--- src/rtl/pipelined_csa_adder.sv ---
// Pipelined carry-select adder/subtractor with valid/ready flow control.
// Stage gi resolves block gi: both carry hypotheses are summed and the
// carry registered by the previous stage (or the live carry-in for stage 0)
// picks one. Results leave straight from the last stage's registers.
module pipelined_csa_adder #(
    parameter int WIDTH = 16,
    parameter int BLOCK = 4
) (
    input  logic             clk,
    input  logic             rst,
    input  logic             in_valid,
    output logic             in_ready,
    input  logic [WIDTH-1:0] a,
    input  logic [WIDTH-1:0] b,
    input  logic             cin,
    input  logic             sub,
    output logic             out_valid,
    input  logic             out_ready,
    output logic [WIDTH-1:0] sum,
    output logic             cout,
    output logic             ovf
);
    localparam int NUM_BLK = WIDTH / BLOCK;

    generate
        if (WIDTH < 1 || BLOCK < 1 || BLOCK > WIDTH || (WIDTH % BLOCK) != 0) begin : g_bad_params
            $error("pipelined_csa_adder: illegal WIDTH/BLOCK combination");
        end
    endgenerate

    // Whole pipeline advances together; a stalled output freezes every stage.
    logic adv;
    assign adv      = ~out_valid | out_ready;
    assign in_ready = adv;

    // Subtraction is a + ~b + 1, with the borrow-in folded into the carry.
    logic [WIDTH-1:0] b_eff;
    logic             c0;
    assign b_eff = b ^ {WIDTH{sub}};
    assign c0    = cin ^ sub;

    // Per-stage state; stage gi has resolved blocks 0..gi.
    logic             valid_reg [NUM_BLK];
    logic [WIDTH-1:0] sum_reg   [NUM_BLK];
    logic [WIDTH-1:0] a_reg     [NUM_BLK];
    logic [WIDTH-1:0] b_reg     [NUM_BLK];
    logic             carry_reg [NUM_BLK];
    logic             ovf_reg;

    genvar gi;
    generate
        for (gi = 0; gi < NUM_BLK; gi++) begin : g_stage
            logic             v_src;
            logic [WIDTH-1:0] a_src;
            logic [WIDTH-1:0] b_src;
            logic [WIDTH-1:0] s_src;
            logic             c_src;
            logic [BLOCK:0]   s0;
            logic [BLOCK:0]   s1;
            logic [BLOCK:0]   sel;
            logic [WIDTH-1:0] s_next;

            if (gi == 0) begin : g_src
                assign v_src = in_valid;
                assign a_src = a;
                assign b_src = b_eff;
                assign s_src = '0;
                assign c_src = c0;
            end else begin : g_src
                assign v_src = valid_reg[gi-1];
                assign a_src = a_reg[gi-1];
                assign b_src = b_reg[gi-1];
                assign s_src = sum_reg[gi-1];
                assign c_src = carry_reg[gi-1];
            end

            // Both carry-in hypotheses for this block, then select.
            always_comb begin
                s0     = {1'b0, a_src[gi*BLOCK +: BLOCK]} + {1'b0, b_src[gi*BLOCK +: BLOCK]};
                s1     = s0 + {{BLOCK{1'b0}}, 1'b1};
                sel    = c_src ? s1 : s0;
                s_next = s_src;
                s_next[gi*BLOCK +: BLOCK] = sel[BLOCK-1:0];
            end

            // Stage register: clears on reset, holds while the output stalls.
            always_ff @(posedge clk) begin
                if (rst) begin
                    valid_reg[gi] <= 1'b0;
                    sum_reg[gi]   <= '0;
                    a_reg[gi]     <= '0;
                    b_reg[gi]     <= '0;
                    carry_reg[gi] <= 1'b0;
                end else if (adv) begin
                    valid_reg[gi] <= v_src;
                    sum_reg[gi]   <= s_next;
                    a_reg[gi]     <= a_src;
                    b_reg[gi]     <= b_src;
                    carry_reg[gi] <= sel[BLOCK];
                end
            end

            if (gi == NUM_BLK - 1) begin : g_ovf
                // Carry into the MSB is recovered as sum ^ a ^ b at that bit.
                always_ff @(posedge clk) begin
                    if (rst) begin
                        ovf_reg <= 1'b0;
                    end else if (adv) begin
                        ovf_reg <= sel[BLOCK] ^ (sel[BLOCK-1] ^ a_src[WIDTH-1] ^ b_src[WIDTH-1]);
                    end
                end
            end
        end
    endgenerate

    assign out_valid = valid_reg[NUM_BLK-1];
    assign sum       = sum_reg[NUM_BLK-1];
    assign cout      = carry_reg[NUM_BLK-1];
    assign ovf       = ovf_reg;

endmodule

--- config.mk ---
export PLATFORM = asap7
export DESIGN_NAME = pipelined_csa_adder
export DESIGN_NICKNAME = d
export VERILOG_FILES = /design/src/rtl/pipelined_csa_adder.sv
export SDC_FILE = /design/constraint.sdc
export NUM_CORES = 1
export LEC_CHECK = 0
export ABC_AREA = 1
export CAP_MARGIN = 20
export CORE_MARGIN = 0.5
export CORE_UTILIZATION = 65
export CORNER = BC
export CTS_CLUSTER_SIZE = 12
export DETAILED_ROUTE_END_ITERATION = 16
export DONT_BUFFER_PORTS = 1
export PLACE_DENSITY = 0.84
export REMOVE_ABC_BUFFERS = 1
export SLEW_MARGIN = 20
export SYNTH_ARGS = -nofsm -noshare
export SYNTH_HDL_FRONTEND = slang
export SYNTH_SLANG_ARGS = --single-unit
--- constraint.sdc ---
# times in ps, capacitances in fF
create_clock -name clk -period 500 [get_ports clk]
set_clock_uncertainty 15 [all_clocks]
set_input_delay 25 -clock clk [delete_from_list [all_inputs] [get_ports clk]]
set_output_delay 25 -clock clk [all_outputs]
set_load 0.5 [all_outputs]
==> impl_results.md <==
- Status: finished, final reports clean
- Critical Path Source: valid_reg[3]$_DFFE_PP_
- Mapped Area: 60.65 um^2
- I/O Pins: 58
- Startpoint types: flip-flop
- Yosys top cell by area: DFFHQNx1
- FF-to-FF Start: valid_reg[3]$_DFFE_PP_
- Layout area overhead: 15.12%
- Top-count cell post-synth: INVx1
- FMAX: 2.797 GHz
- RSZ-0062 raised after global routing: false
- Clock buffer depth: 2
- Die H: 10.66 um
- Post-Route WL: 889 um
- Overflow after GRT: 0
- WL per Instance: 1.522 um
- Avg Inst Size Synth: 0.1455 um^2
- Register area share after synthesis: 0.4663
- Initial Util: 0.6677
- Post-Syn Instances: 417
- Setup TNS: 0 ps
- Post-DP HPWL: 537.2 um
- CP Buf/Inv Count: 2
- Critical path depth: 5
- Drt pass-1 iters: 3
- Worst flop-to-flop path endpoint: b_reg[0][15]$_SDFFCE_PN0P_
- Num CTS Buffers: 9
- Slew of the pin with the lowest slew margin: 210.4 ps
- R2r setup slk: 142 ps
- Logic pwr share: 0.180
- Total GRT Usage: 0.1005
- Pin count of the biggest net entering global routing: 76
- Final hold vios: 0
- Sw power: 154.6 uW
- Max-slew headroom: 0.3424
- Peak VDD IR: 0.002505 V
- Reg power frac: 0.568
- CTS tree: built
- Clock Power Share: 0.252
- Power Total: 576.6 uW
- Post-detailed-route count of antenna-violating nets: 0
- Via count: 3694
- Synth cell count leaders: INVx1, DFFHQNx1, AO22x1
- Initial DRC count: 146
- HP Class: in2reg
- WP data required: 533 ps
- Synth top area share: 0.4663
- Root Driver: BUFx2
- PwrDens: 8258 mW/mm^2
- Max FFs per register: 40
- Max Cap Viol: 0
- Worst setup path endpoint: b_reg[0][15]$_SDFFCE_PN0P_
- Fillers: 407
- Delay-heaviest family, CP: buffers and inverters
- Fraction of layout cells with a size suffix above 1: 0.3132
- Slew Limit Fails: 0
- Drt via density: 6.325
- Setup-failing EPs final: 0
- Vias in the first global route: 3531
- Row count: 35
- Internal power component: 422.0 uW
- CP max FO: 75
- GP Congestion: 0.5011
- Clock Sinks: 97
- Clk Latency, worst-skew pair: 48 ps
- I/O Buffers: 0
- Drt drc: 0
- Die span in x: 10.66 um
- Worst EP arrival: 391 ps
- Top FF cell, synth: DFFHQNx1
- CP Capture Type: flip-flop
- ANT cells: 0
- Clock transition at path regs: 33 ps
- Slowest cell on crit path: INVx1
- CP Class: reg2reg
- Count of cell types in the netlist: 27
- Final net count: 558
- Synthesized flop and latch total: 97
- First-pass GRT wire length: 1491 um
- Sw frac: 0.2681
- R2R depth: 5
- Overall die area: 113.6 um^2
- Asr flop ratio synth: 0
- Synth warn: 1
- # H-tree levels: 3
- Synth top area cells: DFFHQNx1, AO22x1, INVx1, XOR2x2, OAI22x1
- Final worst path period share: 0.7151
- Leak: 0.03867 uW
- Min cycle time layout: 357.6 ps
- CP Cell Sequence: NOR2x1 -> AND2x2 -> INVx1 -> OAI22x1 -> BUFx2
- Core box area: 90.83 um^2
- Setup Buffers After CTS: 0
- CP max stage delay: 135 ps
==> worst min-delay path by stage <==
stage / startpoint / to / slack (ps) / cells after the start
after floorplan: a[11] / a_reg[0][11]$_SDFFCE_PN0P_ / 14 / 1
after global placement: a[10] / a_reg[0][10]$_SDFFCE_PN0P_ / 15 / 1
after detailed placement: a[5] / a_reg[0][5]$_SDFFCE_PN0P_ / 15 / 1
after CTS: sub / b_reg[0][8]$_SDFFCE_PN0P_ / -7 / 4
after global routing: sub / b_reg[0][4]$_SDFFCE_PN0P_ / -0.08 / 4
final: a[3] / sum_reg[0][3]$_SDFFCE_PN0P_ / 2 / 6
==> power by group through the flow <==
stage	sequential [uW]	clock, uW	combinational, uW
after floorplan	337	0	74.4
after CTS	327	146	102
final	327	145	104
after detailed placement	338	0	79.1
after global routing	329	153	109
after global placement	338	0	77.8
==> kinds of logic after synthesis <==
family	Yosys count	share of synthesized area
AOI/OAI and AO/OA	111	0.2380
DFF	97	0.4663
and+or+nand+nor	41	0.06274
xor gates and xnor gates	34	0.09111
buffers and inverters	121	0.1017
adders and majority gates	13	0.04014
==> metal layers <==
| metal | track usage | wire [um] | up-vias |
|---|---|---|---|
| M3 | 0.2038 | 458 | 159 |
| M6 | 0 | 0 | 0 |
| M7 | 0 | 0 | - |
| M2 | 0.2304 | 339 | 1991 |
| M4 | 0.02711 | 68 | 35 |
| M5 | 0.02957 | 23 | 0 |
| M1 | - | - | 1509 |
==> metrics by stage <==
step,instance area (um^2),util,hold WS (ps),worst slack (ps),std cells
floorplan,58.86,-,14.38,159.8,395
CTS,69.75,0.7679,-7.064,177.9,583
detailed placement,60.99,0.6714,14.61,192.8,466
global route,69.82,0.7687,-0.07965,152.1,584
global placement,60.99,0.6714,14.52,196.0,466
finish,69.82,0.7687,2.003,142.4,584
==> cell type report <==
type	instances	area (um^2)	area share
multi-input cells	199	26.20	0.3752
inverters	99	4.374	0.06264
flip-flops and latches	97	28.29	0.4051
clock inverters	4	0.3208	0.004594
well taps	70	2.041	0.02923
repair buffers	104	7.596	0.1088
clock buffers	11	1.006	0.01441
==> tightest hold or removal path: cells and delay by family <==
kind	cells	cell delay, ps
compound gates	2	16
xor+xnor	1	9
buf+inv	1	9
simple gates	2	19
==> cell usage in the layout (no fill, tap or decap) <==
| master | instances |
|---|---|
| AO21x1 | 3 |
| NAND2x2 | 1 |
| INVx5 | 1 |
| XOR2x1 | 4 |
| XNOR2x1 | 1 |
| OAI22x1 | 22 |
| OR2x2 | 1 |
| OAI21x1 | 7 |
| NOR2x1 | 14 |
| AO22x1 | 66 |
| BUFx12 | 1 |
| DFFHQNx1 | 97 |
| FAx1 | 10 |
| AND2x2 | 5 |
| NAND3x1 | 2 |
| AND3x1 | 1 |
| NAND2x1 | 15 |
| XOR2x2 | 22 |
| BUFx2 | 112 |
| AO32x1 | 5 |
| INVx3 | 3 |
| BUFx4f | 1 |
| BUFx3 | 1 |
| OR3x1 | 1 |
| OR4x1 | 1 |
| OA21x2 | 2 |
| AOI21x1 | 6 |
| MAJx2 | 3 |
| INVx1 | 98 |
| INVx4 | 1 |
| XNOR2x2 | 7 |
==> timing repair <==
action / CTS / global route
endpoints found under the hold margin: 30 / 5
hold buffers: 102 / 1
resized for setup: 0 / 0
(Power assumes the default switching activity.)
